File: config.mk
export PLATFORM = ihp-sg13g2
export DESIGN_NAME = spi_slave_out
export DESIGN_NICKNAME = d
export VERILOG_FILES = /design/src/rtl/spi_slave_out_pkg.sv /design/src/rtl/spi_slave_out_sync.sv /design/src/rtl/spi_slave_out.sv
export SDC_FILE = /design/constraint.sdc
export NUM_CORES = 1
export LEC_CHECK = 0
export BUFFER_PORTS_ARGS = -buffer_cell sg13g2_buf_2
export CORE_UTILIZATION = 51
export CTS_CLUSTER_SIZE = 5
export DETAILED_ROUTE_END_ITERATION = 6
export GPL_ROUTABILITY_DRIVEN = 0
export PLACE_DENSITY = 0.78
export SYNTH_ARGS = -nofsm -noshare
export SYNTH_HDL_FRONTEND = slang
export SYNTH_SLANG_ARGS = --single-unit
File: constraint.sdc
create_clock -name clk -period 0.9 [get_ports clk]
set_input_delay 0.09 -clock clk [delete_from_list [all_inputs] [get_ports clk]]
set_output_delay 0.09 -clock clk [all_outputs]
set_load 0.05 [all_outputs]
File: src/rtl/spi_slave_out_pkg.sv
// Shared types for spi_slave_out: FSM state
// encoding and synchroniser depth.
package spi_slave_out_pkg;

  typedef enum logic {
    IDLE  = 1'b0,
    SHIFT = 1'b1
  } state_t;

  localparam int SYNC_DEPTH = 2;

endpackage

File: src/rtl/spi_slave_out_sync.sv
// sync_edge: SYNC_DEPTH-flop synchroniser with rise/fall pulses.
// Ports: clk, reset (sync, high), din (async in),
//   level (synchronised), rise/fall (1-cycle pulses).
module sync_edge
  import spi_slave_out_pkg::*;
#(
  parameter logic RST_VAL = 1'b0
) (
  input  logic clk,
  input  logic reset,
  input  logic din,
  output logic level,
  output logic rise,
  output logic fall
);

  logic [SYNC_DEPTH-1:0] sync;
  logic                  last;

  always_ff @(posedge clk) begin
    if (reset) begin
      sync <= {SYNC_DEPTH{RST_VAL}};
      last <= RST_VAL;
    end else begin
      sync <= {sync[SYNC_DEPTH-2:0], din};
      last <= sync[SYNC_DEPTH-1];
    end
  end

  // Pulses are decoded from two flops only, so
  // they are glitch-free and cost no extra cycle.
  assign level = sync[SYNC_DEPTH-1];
  assign rise  = level & ~last;
  assign fall  = ~level & last;

endmodule

File: src/rtl/spi_slave_out.sv
// SPI mode-0 transmit-only slave, MSB first.
// Ports: clk, reset (sync, high), cs (low active), sck,
//   miso, in_buf/load (shadow word), busy, done, abort.
// Option: SPI_SLAVE_OUT_PARITY_EN appends an odd-parity bit.
module spi_slave_out
  import spi_slave_out_pkg::*;
#(
  parameter int BITS = 8
) (
  input  logic            clk,
  input  logic            reset,
  input  logic            cs,
  input  logic            sck,
  output logic            miso,
  input  logic [BITS-1:0] in_buf,
  input  logic            load,
  output logic            busy,
  output logic            done,
  output logic            abort
);

`ifdef SPI_SLAVE_OUT_PARITY_EN
  localparam int LAST = BITS + 1;
`else
  localparam int LAST = BITS;
`endif
  // One count above LAST so overrun is distinct
  // from a complete frame after saturation.
  localparam int CMAX = LAST + 1;
  localparam int CW = $clog2(CMAX + 1);
  localparam logic [CW-1:0] C_LAST = CW'(LAST);
  localparam logic [CW-1:0] C_MAX  = CW'(CMAX);
`ifdef SPI_SLAVE_OUT_PARITY_EN
  localparam logic [CW-1:0] C_PAR  = CW'(BITS - 1);
  logic par_q, par_d;
`endif

  logic cs_level, cs_rise, cs_fall;
  logic sck_level, sck_rise, sck_fall;
  logic unused_sck;

  state_t          state_q, state_d;
  logic [BITS-1:0] sr_q, sr_d;
  logic [BITS-1:0] shadow_q, shadow_d;
  logic [BITS-1:0] word;
  logic [CW-1:0]   cnt_q, cnt_d;
  logic            miso_q, miso_d;
  logic            done_q, done_d;
  logic            abort_q, abort_d;
  logic            armed_q, armed_d;
  logic [SYNC_DEPTH-1:0] settle_q, settle_d;

  sync_edge #(.RST_VAL(1'b1)) u_cs (
    .clk   (clk),
    .reset (reset),
    .din   (cs),
    .level (cs_level),
    .rise  (cs_rise),
    .fall  (cs_fall)
  );

  sync_edge #(.RST_VAL(1'b0)) u_sck (
    .clk   (clk),
    .reset (reset),
    .din   (sck),
    .level (sck_level),
    .rise  (sck_rise),
    .fall  (sck_fall)
  );

  assign unused_sck = sck_rise ^ sck_level;

  always_comb begin
    state_d  = state_q;
    sr_d     = sr_q;
    shadow_d = shadow_q;
    cnt_d    = cnt_q;
    miso_d   = miso_q;
    done_d   = 1'b0;
    abort_d  = 1'b0;
    settle_d = settle_q << 1;
    word     = load ? in_buf : shadow_q;
`ifdef SPI_SLAVE_OUT_PARITY_EN
    par_d    = par_q;
`endif
    // After reset the synchroniser must refill and
    // show cs high before a falling edge counts.
    armed_d  = armed_q |
               ((settle_q == '0) & cs_level);
    unique case (state_q)
      IDLE: begin
        miso_d = 1'b0;
        if (load) shadow_d = in_buf;
        if (cs_fall && armed_q) begin
          state_d = SHIFT;
          sr_d    = word;
          cnt_d   = '0;
          miso_d  = word[BITS-1];
`ifdef SPI_SLAVE_OUT_PARITY_EN
          par_d   = ~^word;
`endif
        end
      end
      SHIFT: begin
        if (cs_rise) begin
          state_d = IDLE;
          sr_d    = '0;
          cnt_d   = '0;
          miso_d  = 1'b0;
          done_d  = (cnt_q == C_LAST);
          abort_d = (cnt_q != C_LAST);
        end else if (sck_fall) begin
          sr_d   = sr_q << 1;
          miso_d = sr_q[BITS-2];
          if (cnt_q != C_MAX) cnt_d = cnt_q + 1'b1;
`ifdef SPI_SLAVE_OUT_PARITY_EN
          if (cnt_q == C_PAR) miso_d = par_q;
`endif
        end
      end
    endcase
  end

  always_ff @(posedge clk) begin
    if (reset) begin
      state_q  <= IDLE;
      sr_q     <= '0;
      shadow_q <= '0;
      cnt_q    <= '0;
      miso_q   <= 1'b0;
      done_q   <= 1'b0;
      abort_q  <= 1'b0;
      armed_q  <= 1'b0;
      settle_q <= '1;
`ifdef SPI_SLAVE_OUT_PARITY_EN
      par_q    <= 1'b0;
`endif
    end else begin
      state_q  <= state_d;
      sr_q     <= sr_d;
      shadow_q <= shadow_d;
      cnt_q    <= cnt_d;
      miso_q   <= miso_d;
      done_q   <= done_d;
      abort_q  <= abort_d;
      armed_q  <= armed_d;
      settle_q <= settle_d;
`ifdef SPI_SLAVE_OUT_PARITY_EN
      par_q    <= par_d;
`endif
    end
  end

  assign miso  = miso_q;
  assign busy  = (state_q == SHIFT);
  assign done  = done_q;
  assign abort = abort_q;

endmodule
File: ihp-sg13g2_excerpts/config.mk
# Some lines of ihp-sg13g2/config.mk
# A value set with ?= is a default, which the design's own settings replace.
export DONT_USE_CELLS += \
sg13g2_lgcp_1 \
sg13g2_sighold \
sg13g2_slgcp_1 \
sg13g2_dfrbp_2
export CORE_MARGIN ?= 17.5
export PLACE_DENSITY ?= 0.65
export MIN_ROUTING_LAYER    ?= Metal2
export MAX_ROUTING_LAYER    ?= Metal5
File: ihp-sg13g2_excerpts/tech.lef
# Some lines of ihp-sg13g2/lef/sg13g2_tech.lef
LAYER Metal1
  TYPE ROUTING ;
  DIRECTION HORIZONTAL ;
  PITCH 0.42 ;
  WIDTH 0.16 ;
END Metal1
LAYER Metal2
  TYPE ROUTING ;
  DIRECTION VERTICAL ;
  PITCH 0.48 ;
  WIDTH 0.20 ;
END Metal2
LAYER Metal3
  TYPE ROUTING ;
  DIRECTION HORIZONTAL ;
  PITCH 0.42 ;
  WIDTH 0.20 ;
END Metal3
LAYER Metal4
  TYPE ROUTING ;
  DIRECTION VERTICAL ;
  PITCH 0.48 ;
  WIDTH 0.20 ;
END Metal4
LAYER Metal5
  TYPE ROUTING ;
  DIRECTION HORIZONTAL ;
  PITCH 0.42 ;
  WIDTH 0.20 ;
END Metal5
# Some lines of ihp-sg13g2/lef/sg13g2_stdcell.lef
SITE CoreSite
  CLASS CORE ;
  SIZE 0.48 BY 3.78 ;
END CoreSite
File: ihp-sg13g2_excerpts/setRC.tcl
# Some lines of ihp-sg13g2/setRC.tcl
# kohm/um and pF/um, for estimates until the routed wires are extracted.
set_layer_rc -layer Metal2 -resistance 2.53519E-03 -capacitance 1.69121E-04
set_layer_rc -layer Metal3 -resistance 1.54329E-03 -capacitance 1.82832E-04
set_layer_rc -layer Metal4 -resistance 6.31424E-04 -capacitance 1.66454E-04
set_layer_rc -layer Metal5 -resistance 6.84051E-04 -capacitance 8.57431E-05
set_wire_rc -signal -resistance 2.07259E-03 -capacitance 1.73072E-04
set_wire_rc -clock -resistance 2.48603E-03 -capacitance 1.44812E-04
File: ihp-sg13g2_excerpts/cells.lib
/* An excerpt, not the whole library; the values are those that the flow read. It holds, for a
   selection of cell families, the type with the most instances after synthesis (run 1). It also
   covers part of the worst setup path after layout (run 1). Delay tables are given for some arcs of
   that path, cut to the rows and columns near its slews and loads. Of an arc's conditions, only
   those that set its delay on the path are kept. Other cells, attributes and tables are omitted. */
/* ihp-sg13g2/lib/sg13g2_stdcell_typ_1p20V_25C.lib */
library (sg13g2_stdcell_typ_1p20V_25C) {
  delay_model : table_lookup;
  capacitive_load_unit (1,pf);
  leakage_power_unit : "1pW";
  time_unit : "1ns";
  voltage_unit : "1V";
  input_threshold_pct_fall : 50;
  input_threshold_pct_rise : 50;
  nom_temperature : 25;
  nom_voltage : 1.2;
  output_threshold_pct_fall : 50;
  output_threshold_pct_rise : 50;
  slew_lower_threshold_pct_fall : 20;
  slew_lower_threshold_pct_rise : 20;
  slew_upper_threshold_pct_fall : 80;
  slew_upper_threshold_pct_rise : 80;
  operating_conditions (sg13g2_stdcell_typ_1p20V_25C) {
    process : 1;
    temperature : 25;
    voltage : 1.2;
  }
  lu_table_template (TIMING_DELAY_7x7ds1) {
    variable_1 : input_net_transition;
    variable_2 : total_output_net_capacitance;
  }
  cell (sg13g2_a21oi_1) {
    area : 9.072;
    cell_leakage_power : 114.477;
    pin (Y) {
      direction : "output";
      function : "!((A1*A2)+B1)";
      max_capacitance : 0.3;
    }
    pin (A1) {
      direction : "input";
      capacitance : 0.00301392;
      rise_capacitance : 0.00298592;
      fall_capacitance : 0.00304192;
    }
    pin (A2) {
      direction : "input";
      capacitance : 0.00304949;
      rise_capacitance : 0.00309582;
      fall_capacitance : 0.00300316;
    }
    pin (B1) {
      direction : "input";
      capacitance : 0.00287829;
      rise_capacitance : 0.0029488;
      fall_capacitance : 0.00280779;
    }
  }
  cell (sg13g2_a221oi_1) {
    area : 14.5152;
    pin (Y) {
      direction : "output";
      function : "!((A1*A2)+(B1*B2)+C1)";
      max_capacitance : 0.3;
      timing () {
        related_pin : "A2";
        timing_sense : negative_unate;
        timing_type : combinational;
        when : "(A1 * B1 * !B2 * !C1)";
        cell_rise (TIMING_DELAY_7x7ds1) {
          index_1 ("0.0186, 0.0966");
          index_2 ("0.001, 0.0234");
          values ( \
            "0.118621, 0.318279", \
            "0.148888, 0.349803" \
          );
        }
      }
    }
    pin (A1) {
      direction : "input";
      capacitance : 0.00296655;
      rise_capacitance : 0.00294125;
      fall_capacitance : 0.00299185;
    }
    pin (A2) {
      direction : "input";
      capacitance : 0.00300247;
      rise_capacitance : 0.00305076;
      fall_capacitance : 0.00295419;
    }
    pin (B1) {
      direction : "input";
      capacitance : 0.00292453;
      rise_capacitance : 0.00291621;
      fall_capacitance : 0.00293285;
    }
    pin (B2) {
      direction : "input";
      capacitance : 0.00302059;
      rise_capacitance : 0.00308525;
      fall_capacitance : 0.00295594;
    }
    pin (C1) {
      direction : "input";
      capacitance : 0.0028559;
      rise_capacitance : 0.00293337;
      fall_capacitance : 0.00277843;
    }
  }
  cell (sg13g2_buf_4) {
    area : 14.5152;
    pin (X) {
      direction : "output";
      function : "A";
      max_capacitance : 1.2;
      timing () {
        related_pin : "A";
        timing_sense : positive_unate;
        timing_type : combinational;
        cell_rise (TIMING_DELAY_7x7ds1) {
          index_1 ("0.0186, 0.0966, 0.174");
          index_2 ("0.001, 0.0936, 0.156");
          values ( \
            "0.0708627, 0.146472, 0.190494", \
            "0.112562, 0.189354, 0.233147", \
            "0.142069, 0.221334, 0.264958" \
          );
        }
        cell_fall (TIMING_DELAY_7x7ds1) {
          index_1 ("0.0186, 0.0966");
          index_2 ("0.001, 0.0936");
          values ( \
            "0.0624446, 0.126646", \
            "0.0998451, 0.165055" \
          );
        }
      }
    }
    pin (A) {
      direction : "input";
      capacitance : 0.00370215;
      rise_capacitance : 0.0038592;
      fall_capacitance : 0.00354511;
    }
  }
  cell (sg13g2_dfrbpq_1) {
    area : 48.9888;
    cell_leakage_power : 510.516;
    pin (Q) {
      direction : "output";
      function : "IQ";
      max_capacitance : 0.3;
    }
    pin (CLK) {
      direction : "input";
      capacitance : 0.00276968;
      rise_capacitance : 0.00296935;
      fall_capacitance : 0.00253673;
    }
    pin (D) {
      direction : "input";
      capacitance : 0.00141962;
      rise_capacitance : 0.00140953;
      fall_capacitance : 0.00142972;
    }
    pin (RESET_B) {
      direction : "input";
      capacitance : 0.00508666;
      rise_capacitance : 0.00509659;
      fall_capacitance : 0.00507838;
    }
    ff (IQ,IQN) {
      clear : "RESET_B'";
      clocked_on : "CLK";
      next_state : "D";
    }
  }
  cell (sg13g2_dfrbpq_2) {
    area : 50.8032;
    pin (Q) {
      direction : "output";
      function : "IQ";
      max_capacitance : 0.6;
      timing () {
        related_pin : "CLK";
        timing_sense : non_unate;
        timing_type : rising_edge;
        cell_fall (TIMING_DELAY_7x7ds1) {
          index_1 ("0.0186, 0.0966, 0.174");
          index_2 ("0.001, 0.0468, 0.078");
          values ( \
            "0.166796, 0.229169, 0.264228", \
            "0.204373, 0.266674, 0.301771", \
            "0.229688, 0.291984, 0.327085" \
          );
        }
      }
    }
    pin (CLK) {
      direction : "input";
      capacitance : 0.00277906;
      rise_capacitance : 0.00297907;
      fall_capacitance : 0.00254571;
    }
    pin (D) {
      direction : "input";
      capacitance : 0.00142328;
      rise_capacitance : 0.00141333;
      fall_capacitance : 0.00143324;
    }
    pin (RESET_B) {
      direction : "input";
      capacitance : 0.00513072;
      rise_capacitance : 0.00514108;
      fall_capacitance : 0.00512209;
    }
    ff (IQ,IQN) {
      clear : "RESET_B'";
      clocked_on : "CLK";
      next_state : "D";
    }
  }
  cell (sg13g2_mux2_1) {
    area : 18.144;
    cell_leakage_power : 246.339;
    pin (X) {
      direction : "output";
      function : "(!S*A0)+(S*A1)";
      max_capacitance : 0.3;
    }
    pin (A0) {
      direction : "input";
      capacitance : 0.00278055;
      rise_capacitance : 0.00282301;
      fall_capacitance : 0.00273808;
    }
    pin (A1) {
      direction : "input";
      capacitance : 0.00288461;
      rise_capacitance : 0.0029269;
      fall_capacitance : 0.00284232;
    }
    pin (S) {
      direction : "input";
      capacitance : 0.00505031;
      rise_capacitance : 0.00509659;
      fall_capacitance : 0.00500403;
    }
  }
  cell (sg13g2_nand2_1) {
    area : 7.2576;
    cell_leakage_power : 81.2456;
    pin (Y) {
      direction : "output";
      function : "!(A*B)";
      max_capacitance : 0.3;
    }
    pin (A) {
      direction : "input";
      capacitance : 0.00288593;
      rise_capacitance : 0.00292764;
      fall_capacitance : 0.00284422;
    }
    pin (B) {
      direction : "input";
      capacitance : 0.00297812;
      rise_capacitance : 0.00309603;
      fall_capacitance : 0.0028602;
    }
  }
  cell (sg13g2_nor2_1) {
    area : 7.2576;
    cell_leakage_power : 82.9235;
    pin (Y) {
      direction : "output";
      function : "!(A+B)";
      max_capacitance : 0.3;
    }
    pin (A) {
      direction : "input";
      capacitance : 0.00304068;
      rise_capacitance : 0.00301218;
      fall_capacitance : 0.00306918;
    }
    pin (B) {
      direction : "input";
      capacitance : 0.00291906;
      rise_capacitance : 0.00299277;
      fall_capacitance : 0.00284534;
    }
  }
  cell (sg13g2_nor2_2) {
    area : 10.8864;
    pin (Y) {
      direction : "output";
      function : "!(A+B)";
      max_capacitance : 0.3;
      timing () {
        related_pin : "B";
        timing_sense : negative_unate;
        timing_type : combinational;
        cell_rise (TIMING_DELAY_7x7ds1) {
          index_1 ("0.0186, 0.0966");
          index_2 ("0.001, 0.0234");
          values ( \
            "0.0310609, 0.0993172", \
            "0.0515849, 0.133242" \
          );
        }
      }
    }
    pin (A) {
      direction : "input";
      capacitance : 0.00580332;
      rise_capacitance : 0.0057576;
      fall_capacitance : 0.00584904;
    }
    pin (B) {
      direction : "input";
      capacitance : 0.00560432;
      rise_capacitance : 0.00575112;
      fall_capacitance : 0.00545751;
    }
  }
}
Use of the excerpt's cells after synthesis (run 1)
{"lib_cell": "dfrbpq_1", "count": 32, "total_area_um2": 1567.6}
{"lib_cell": "nand2_1", "count": 20, "total_area_um2": 145.2}
{"lib_cell": "a21oi_1", "count": 12, "total_area_um2": 108.9}
{"lib_cell": "nor2_1", "count": 12, "total_area_um2": 87.1}
{"lib_cell": "mux2_1", "count": 8, "total_area_um2": 145.2}
{"lib_cell": "a221oi_1", "count": 7, "total_area_um2": 101.6}
{"lib_cell": "buf_4", "count": 1, "total_area_um2": 14.5}
{"lib_cell": "nor2_2", "count": 1, "total_area_um2": 10.9}
{"lib_cell": "other types (18)", "count": 56, "total_area_um2": 529.5}
{"lib_cell": "all cells", "count": 149, "total_area_um2": 2710.4}

Cell delays on the worst setup path of the routed design (run 1)
Loads are pin plus wire capacitance. Wire resistance can move a delay away from a plain table lookup.
{"block": "layout_launch", "path_kind": "register to register", "launch_clk_at_ns": 0.2167}
{"lib_cell": "dfrbpq_2", "pins": "CLK to Q", "edge_in_out": "rise to fall", "wire_delay_in_ns": 0.0000, "input_transition_ns": 0.0373, "output_load_pF": 0.0113, "cell_delay_ns": 0.1898, "out_arrival_ns": 0.4065}
{"lib_cell": "nor2b_2", "pins": "B_N to Y", "edge_in_out": "fall to fall", "wire_delay_in_ns": 0.0001, "input_transition_ns": 0.0308, "output_load_pF": 0.0113, "cell_delay_ns": 0.0893, "out_arrival_ns": 0.4959}
{"lib_cell": "buf_4", "pins": "A to X", "edge_in_out": "fall to fall", "wire_delay_in_ns": 0.0001, "input_transition_ns": 0.0345, "output_load_pF": 0.0154, "cell_delay_ns": 0.0800, "out_arrival_ns": 0.5760}
{"lib_cell": "nor2_2", "pins": "B to Y", "edge_in_out": "fall to rise", "wire_delay_in_ns": 0.0001, "input_transition_ns": 0.0267, "output_load_pF": 0.0085, "cell_delay_ns": 0.0565, "out_arrival_ns": 0.6326}
{"lib_cell": "buf_4", "pins": "A to X", "edge_in_out": "rise to rise", "wire_delay_in_ns": 0.0000, "input_transition_ns": 0.0539, "output_load_pF": 0.0333, "cell_delay_ns": 0.1161, "out_arrival_ns": 0.7488}
{"lib_cell": "a22oi_1", "pins": "A2 to Y", "edge_in_out": "rise to fall", "wire_delay_in_ns": 0.0003, "input_transition_ns": 0.0491, "output_load_pF": 0.0036, "cell_delay_ns": 0.0716, "out_arrival_ns": 0.8206}
{"lib_cell": "a221oi_1", "pins": "A2 to Y", "edge_in_out": "fall to rise", "wire_delay_in_ns": 0.0000, "input_transition_ns": 0.0598, "output_load_pF": 0.0076, "cell_delay_ns": 0.1939, "out_arrival_ns": 1.0146}
{"block": "layout_capture", "arrival_ns": 1.0147, "required_time_ns": 0.9651, "path_slack_ns": -0.0496}

==> flow_summary.toml, run 1 <==
[outcome]
status = "complete, but fails checks"
failed_checks = "setup timing"

[sta]
post-route-period-util_pct = 105.5
rsz0062_at_grt = "yes"
drv_fanout = 0
tightestPinTransition_ns = 0.1769
max_slew_margin_pct = 92.95
period_minus_slack_ns = 0.9496
fmax_mhz = 1053
setup_viol = 8
layout_setup_ws_ns = -0.04960
finalMaxSlewViolations = 0
holdWs_ns = 0.02131
finalHoldViolCount = 0
finClkSkew_ns = 0.004574

[floorplanning]
die_h_microns = 107.9
core_area_sq_mm = 0.004932
rows = 18
die_w_microns = 107.9
initial_core_util_pct = 54.97
die-area_sq_mm = 0.01164
pin_count = 17
tap_cells = 0

[yosys]
synthesis.area_sq_mm = 0.002711
synth-main-ff-cell = "dfrbpq_1"
yosysTopAreaCellShare_pct = 57.84
ys_types = 26
synth_top_cell_by_area = "dfrbpq_1"
synth-seq-area-share_pct = 57.84
ys.warnings.count = 1
syn_inst = 149
syn-mean-instance-area_sq_um = 18.19
synthTopCellsByArea = "dfrbpq_1, mux2_1, nand2_1, a21oi_1, a221oi_1"
ys_top_cells_by_count = "dfrbpq_1, nand2_1, a21oi_1, nor2_1, mux2_1"
yosysMostFrequentCell = "dfrbpq_1"
ys_seq_elements = 32

[detailed_routing]
drtIter0Drc = 81
drt_wl_total_microns = 4613
route.metal3.wl_microns = 1988
vias = 1267
ant_nets = 0
drc = 0
via_per_inst = 5.509
drtPass1Iterations = 4
wl_metal2_microns = 2461
wl_per_cell_microns = 20.06
dr_wl_metal4_microns = 163

[pwr]
power.density_mw_per_mm2 = 833.6
vdd_ir_drop_max_mv = 10.13
combPwrFrac_pct = 5.2
sw_frac_of_total_pct = 14.93
p_leak_nw = 110.4
seqPwrFrac_pct = 67.5
intPower_w = 0.002474
clkPwrFrac_pct = 27.3
p_sw_w = 0.0004343

[worst_setup_path]
required_ns = 0.97
worstRegToRegCells = 6
cp-end-kind = "register"
crit_arrival_ns = 1.01
r2r_start = "u_cs.sync[1]"
worst-setup-path-type = "register to register"
worstPathMaxFanout = 7
r2r-end = "sr_q[5]"
cp-start-kind = "register"
rrSetupSlack_ns = -0.05
timing.critical_path.from = "u_cs.sync[1]"

[placed_design]
io_buffers = 16
dp_hpwl_microns = 3299
place_area_sq_mm = 0.003133

[cts]
cts_sinks = 32
cts_buffers = 9
clock-root-buffer = "buf_4"
cts_tree = "done"
cts-hold-fix-buffers = 0
clock_latency_ns = 0.22
clk_path_buf_depth = 2
htree_levels = 3
clkTransAtPathRegs_ns = 0.04

[min_path]
min_path_cells = 2
holdPathEnd = "u_sck.sync[0]"
hold_class = "primary input to register"
hold_start = "sck"

[global_route]
antenna_found_initial = 0
grt_pass1_wl_microns = 7718
grt_use_total_pct = 6.218
grt_pass1_vias = 1315
overflow = 0
grt_max_degree = 9

[finish]
multi_input_comb_area_sq_mm = 0.001074
syn_to_final_growth_pct = 28.71
design_area_sq_mm = 0.003489
layout-drive-gt1-share_pct = 21.30
fill_cells = 226
regArea_sq_mm = 0.001575
fin_nets = 238
antenna_cells = 0

[job]
maxCapViolations = 0
[logic make-up (layout without fill, tap and decap cells)]
| group | after synthesis | count (layout) | share of synthesized area, % |
|---|---|---|---|
| buffers and inverters | 11 | 61 | 3.146 |
| AO/OA/AOI/OAI | 30 | 30 | 11.91 |
| other | 1 | 32 | 0.2678 |
| multiplexers | 8 | 8 | 5.355 |
| flip-flops | 32 | 32 | 57.84 |
| AND/OR/NAND/NOR | 67 | 67 | 21.49 |
[worst max path at each step]
stage,slack (ns),end
detailed placement,-0.03,shadow_q[3]
finish,-0.05,sr_q[5]
floorplan,0.01,sr_q[2]
global route,-0.12,sr_q[6]
CTS,-0.03,sr_q[5]
global placement,0.004,sr_q[4]
[cell usage in the layout (no fill, tap or decap), drive strengths merged]
cell,count
inv,4
nand3b,1
mux2,8
nand3,5
o21ai,4
nor2b,8
nor4,1
and2,1
or2,4
nand2b,3
a21oi,12
a22oi,7
a221oi,7
nor3,4
or3,1
nor2,13
nand4,5
tiehi,32
dfrbpq,32
buf,57
nand2,21
[state kept, by name, indices dropped and copies added, names as in the netlist]
name        cells
shadow_q        8
sr_q            7
cnt_q           4
settle_q        2
u_cs.sync       2
u_sck.sync      2
abort           1
armed_q         1
busy            1
done            1
miso            1
u_cs.last       1
u_sck.last      1
[routing by layer]
metal / up-vias / part of all wire [%] / GRT usage (%)
Metal1: 682 / - / -
Metal5: - / 0 / 0
Metal3: 40 / 43 / 9.822
Metal2: 545 / 53 / 15.76
Metal4: 0 / 3.5 / 0
[worst max-delay path, cell delays in order (launching register included)]
cell	delay, ns
dfrbpq_2	0.19
nor2b_2	0.09
buf_4	0.08
nor2_2	0.06
buf_4	0.12
a22oi_1	0.07
a221oi_1	0.19
[stage by stage]
step / TNS [ns] / worst slack (ns) / power [W] / utilization (%) / std cells
final: -0.2681 / -0.04960 / 0.002909 / 70.75 / 230
after global routing: -0.9413 / -0.1159 / 0.003011 / 70.75 / 230
after CTS: -0.09198 / -0.02660 / 0.002926 / 69.94 / 230
after detailed placement: -0.2065 / -0.03010 / 0.002123 / 63.54 / 201
after global placement: 0 / 0.003545 / 0.002118 / 63.54 / 201
after floorplan: 0 / 0.01336 / 0.002073 / - / 180
[final cells by class]
cell class | instances | area share (%)
clock buffers | 16 | 5.200
flip-flops and latches | 32 | 45.14
multi-input cells | 105 | 30.79
repair buffers | 41 | 11.54
tie cells | 32 | 6.656
inverters | 4 | 0.6760
[power by group through the flow]
stage	Combinational, W	Sequential (W)	Clock (W)
floorplan	0.0000925	0.00198	0
detailed placement	0.000140	0.00198	0
finish	0.000151	0.00196	0.000793
global route	0.000169	0.00197	0.000876
CTS	0.000147	0.00196	0.000817
global placement	0.000136	0.00198	0
[repair_timing]
action                     4_1_cts  5_1_grt
setup buffers                   13        3
pin swaps                        5        7
setup endpoints to repair       18       13
resized for setup                4        8
Note: power is estimated with default switching activity, not from simulation.
==> inputs of run 2 (changes only) <==
Clock period 0.9 ns to 0.8 ns, I/O delays scaled along.
==> flow_summary.toml, run 2 (same netlist as run 1, synthesis figures left out) <==
[job]
maxCapViolations = 0

[outcome]
status = "complete, but fails checks"
failed_checks = "setup timing"

[floorplanning]
initial_core_util_pct = 54.97
die-area_sq_mm = 0.01164
pin_count = 17
die_w_microns = 107.9
die_h_microns = 107.9
core_area_sq_mm = 0.004932
rows = 18
tap_cells = 0

[placed_design]
dp.cells = 211
dp_hpwl_microns = 3331
io_buffers = 16
preCtsSetupSlack_ns = -0.1133

[finish]
biggestRegsByFlops = "shadow_q (8), sr_q (7), cnt_q (4)"
largest_reg_flops = 8
finish.utilization_pct = 74.65
fin_nets = 252
regMostFlops = "shadow_q"
layout_commonest_cell = "buf_1"
layout-drive-gt1-share_pct = 21.72
antenna_cells = 0
finalNonFillerCells = 244
syn_to_final_growth_pct = 35.81
final_cell_mix = "buf_1, tiehi, dfrbpq_1, nand2_1, buf_2"

[pwr]
vdd_ir_drop_max_mv = 7.669
p_leak_nw = 102.1
total_power_w = 0.003297
power.density_mw_per_mm2 = 895.6

[sta]
layout_setup_ws_ns = -0.1321
finalHoldViolCount = 0
drv_fanout = 0
post-route-period-util_pct = 116.5
rsz0062_at_grt = "yes"
period_minus_slack_ns = 0.9321
finClkSkew_ns = 0.006670
finalMaxSlewViolations = 0
tightestPinTransition_ns = 0.1652
fmax_mhz = 1073
setup_viol = 12
finalSetupTns_ns = -1.092
max_slew_margin_pct = 93.41

[detailed_routing]
drtIter0Drc = 116
drc = 0
ant_nets = 0
drt_wl_total_microns = 4860
drtPass1Iterations = 4
vias = 1333
via_per_inst = 5.463
wl_per_cell_microns = 19.92

[cts]
cts_tree = "done"
clk_path_buf_depth = 2
htree_levels = 3
cts_buffers = 9
clock-root-buffer = "buf_4"
clock_latency_ns = 0.22
cts_sinks = 32
clkTransAtPathRegs_ns = 0.04

[worst_setup_path]
cp-end-kind = "register"
max_stage_delay_ns = 0.19
worstPathMaxFanout = 5
worst-path-buf-inv = 1
crit_chain = "nor2b_2 -> o21ai_1 -> nand2_2 -> buf_4 -> a221oi_1"
critPathSlowestCell = "dfrbpq_2"
required_ns = 0.88
cp-start-kind = "register"
worst-setup-path-type = "register to register"
critical_path.top_delay_family = "compound AO/OA/AOI/OAI gates"
crit_arrival_ns = 1.01

[global_route]
grt_pass1_wl_microns = 7516
grt_use_total_pct = 6.181
grt_max_degree = 9
grt_pass1_vias = 1356
overflow = 0
antenna_found_initial = 0

[min_path]
hold_class = "primary input to register"
-- run 2: cell types whose count changed in the layout (fill, tap and decap cells not counted), sizes merged --
cell	previous run	this run
dlygate4sd3	0	2
buf	57	69
-- run 2: cell type report --
type / instances / area, sq um
flip-flops and latches: 32 / 1573
fillers: 218 / 1250
multi-input cells: 105 / 1098
repair buffers: 55 / 569.7
tie cells: 32 / 232.2
clock buffers: 16 / 181.4
inverters: 4 / 27.22
-- run 2: routing by layer --
| metal | GRT usage (%) | wire length [microns] | share of wire, % |
|---|---|---|---|
| Metal2 | 16.09 | 2783 | 57 |
| Metal3 | 9.144 | 1853 | 38 |
| Metal4 | 0.3812 | 222 | 4.6 |
| Metal5 | 0 | 0 | 0 |
-- run 2: where the power goes --
part           internal [W]  switching, W  total (W)
Clock              0.000509      0.000387   0.000896
Combinational     0.0000949     0.0000974   0.000192
Sequential          0.00220     0.0000132    0.00221
Total               0.00280      0.000498    0.00330
-- run 2: timing repair --
action / in CTS / in global routing
hold buffers: 0 / 2
gates resized for setup: 4 / 11
pin swaps: 9 / 15
endpoints found under the hold margin: 0 / 2
setup buffers: 5 / 11
endpoints found under the setup margin: 20 / 22
-- run 2: metrics by stage --
stage,hold WS (ns),instance area [sq um]
5_1_grt,0.0002018,3681
6_report,0.02300,3681
2_1_floorplan,0.1122,2961
4_1_cts,0.005026,3467
3_3_place_gp,0.2320,3226
3_5_place_dp,0.2359,3226
-- run 2: path summary, 6_finish.rpt --
kind	from	slack (ns)	to	cells past startpoint
worst max register to register	u_cs.sync[1]	-0.13	sr_q[4]	5
worst min-delay path	reset	0.02	cnt_q[0]	2
worst max-delay path	u_cs.sync[1]	-0.13	sr_q[4]	5
worst min register to register	u_sck.sync[0]	0.27	u_sck.sync[1]	1
==> inputs of run 3 (changes only) <==
Settings changed: SKIP_CTS_REPAIR_TIMING set to 1.
==> flow_summary.toml, run 3 (same netlist as run 1, synthesis figures left out) <==
[outcome]
status = "complete, but fails checks"
failed_checks = "setup timing"

[worst_setup_path]
timing.critical_path.from = "u_cs.sync[1]"
r2r_start = "u_cs.sync[1]"
worstPathMaxFanout = 6
rrSetupSlack_ns = -0.13
crit_path_end = "sr_q[3]"
required_ns = 0.88
max_stage_delay_ns = 0.19
worstRegToRegCells = 5
crit_arrival_ns = 1.01
critPathSlowestCell = "dfrbpq_2"
r2r-end = "sr_q[3]"
cp-end-kind = "register"
worst-setup-path-type = "register to register"
cp-start-kind = "register"
crit_chain = "nor2b_2 -> o21ai_1 -> nand2_2 -> buf_2 -> a221oi_1"

[finish]
design_area_sq_mm = 0.003560
regMostFlops = "shadow_q"
antenna_cells = 0
layout-drive-gt1-share_pct = 20.94
finalNonFillerCells = 234
layout_commonest_cell = "tiehi"
final_cell_mix = "tiehi, dfrbpq_1, buf_1, buf_2, nand2_1"
biggestRegsByFlops = "shadow_q (8), sr_q (7), cnt_q (4)"
largest_reg_flops = 8
fin_nets = 242
syn_to_final_growth_pct = 31.33

[sta]
layout_setup_ws_ns = -0.1347
rsz0062_at_grt = "yes"
holdWs_ns = 0.01503
period_minus_slack_ns = 0.9347
finalMaxSlewViolations = 0
finClkSkew_ns = 0.006332
max_slew_margin_pct = 92.86
setup_viol = 12
finalHoldViolCount = 0
fmax_mhz = 1070
post-route-period-util_pct = 116.8
drv_fanout = 0
tightestPinTransition_ns = 0.1791

[placed_design]
preCtsSetupSlack_ns = -0.1133
io_buffers = 16
dp_hpwl_microns = 3331
dp.cells = 211
place_area_sq_mm = 0.003226

[global_route]
grt_pass1_vias = 1349
overflow = 0
grt_pass1_wl_microns = 7387
grt_use_total_pct = 6.089
grt_max_degree = 9
antenna_found_initial = 0

[cts]
clock-root-buffer = "buf_4"
clock_latency_ns = 0.22
cts_tree = "done"
clk_path_buf_depth = 2
cts_buffers = 9
clkTransAtPathRegs_ns = 0.04
htree_levels = 3
cts_sinks = 32

[pwr]
clkPwrFrac_pct = 27.3
p_sw_w = 0.0004953
seqPwrFrac_pct = 67.1
power.density_mw_per_mm2 = 924.0
combPwrFrac_pct = 5.6
vdd_ir_drop_max_mv = 8.489
p_leak_nw = 105.1
total_power_w = 0.003289
intPower_w = 0.002794
sw_frac_of_total_pct = 15.06

[floorplanning]
pin_count = 17
core_area_sq_mm = 0.004932
die_w_microns = 107.9
die-area_sq_mm = 0.01164
rows = 18
die_h_microns = 107.9
tap_cells = 0
initial_core_util_pct = 54.97

[detailed_routing]
drc = 0
drtIter0Drc = 69
wl_per_cell_microns = 19.21
via_per_inst = 5.312
ant_nets = 0
drtPass1Iterations = 4
vias = 1243
drt_wl_total_microns = 4494

[job]
maxCapViolations = 0

[min_path]
hold_class = "primary input to register"
[run 3: area by class of cell]
cell class	instances	area [sq um]
Sequential cell	32	1573
Fill cell	236	1372
Multi-Input combinational cell	105	1078
Timing Repair Buffer	45	468.1
Tie cell	32	232.2
Clock buffer	16	181.4
Inverter	4	27.22
[run 3: through the flow]
step                      utilization (%)  TNS, ns
after floorplan                         -  -0.5100
after global placement              65.42  -0.6930
after detailed placement            65.42   -1.510
after CTS                           69.09   -1.690
after global routing                72.19   -1.891
final                               72.19   -1.266
[run 3: worst max-delay path: cells and delay by family (launching register included)]
kind | cells | cell delay [ns]
flops | 1 | 0.19
compound gates | 2 | 0.32
buf+inv | 1 | 0.11
simple gates | 2 | 0.18
[run 3: power groups by stage]
stage	clock, W	sequential (W)	combinational, W
3_3_place_gp	0	0.00223	0.000158
5_1_grt	0.000990	0.00221	0.000205
3_5_place_dp	0	0.00223	0.000163
6_report	0.000897	0.00221	0.000183
2_1_floorplan	0	0.00223	0.000106
4_1_cts	0.000915	0.00221	0.000163
[run 3: metal layers]
| layer | global-route usage, % | wire (microns) | vias up |
|---|---|---|---|
| Metal1 | - | - | 687 |
| Metal2 | 15.63 | 2555 | 540 |
| Metal3 | 9.176 | 1820 | 16 |
| Metal4 | 0.3812 | 118 | 0 |
| Metal5 | 0 | 0 | - |
[run 3: worst min-delay path by stage]
stage	from	endpoint	slack, ns	cells past startpoint
global placement	reset	cnt_q[0]	0.23	2
detailed placement	reset	busy	0.24	2
CTS	reset	busy	0.005	2
floorplan	reset	settle_q[0]	0.11	0
finish	reset	cnt_q[0]	0.02	2
global route	cs	u_cs.sync[0]	0.0004	2
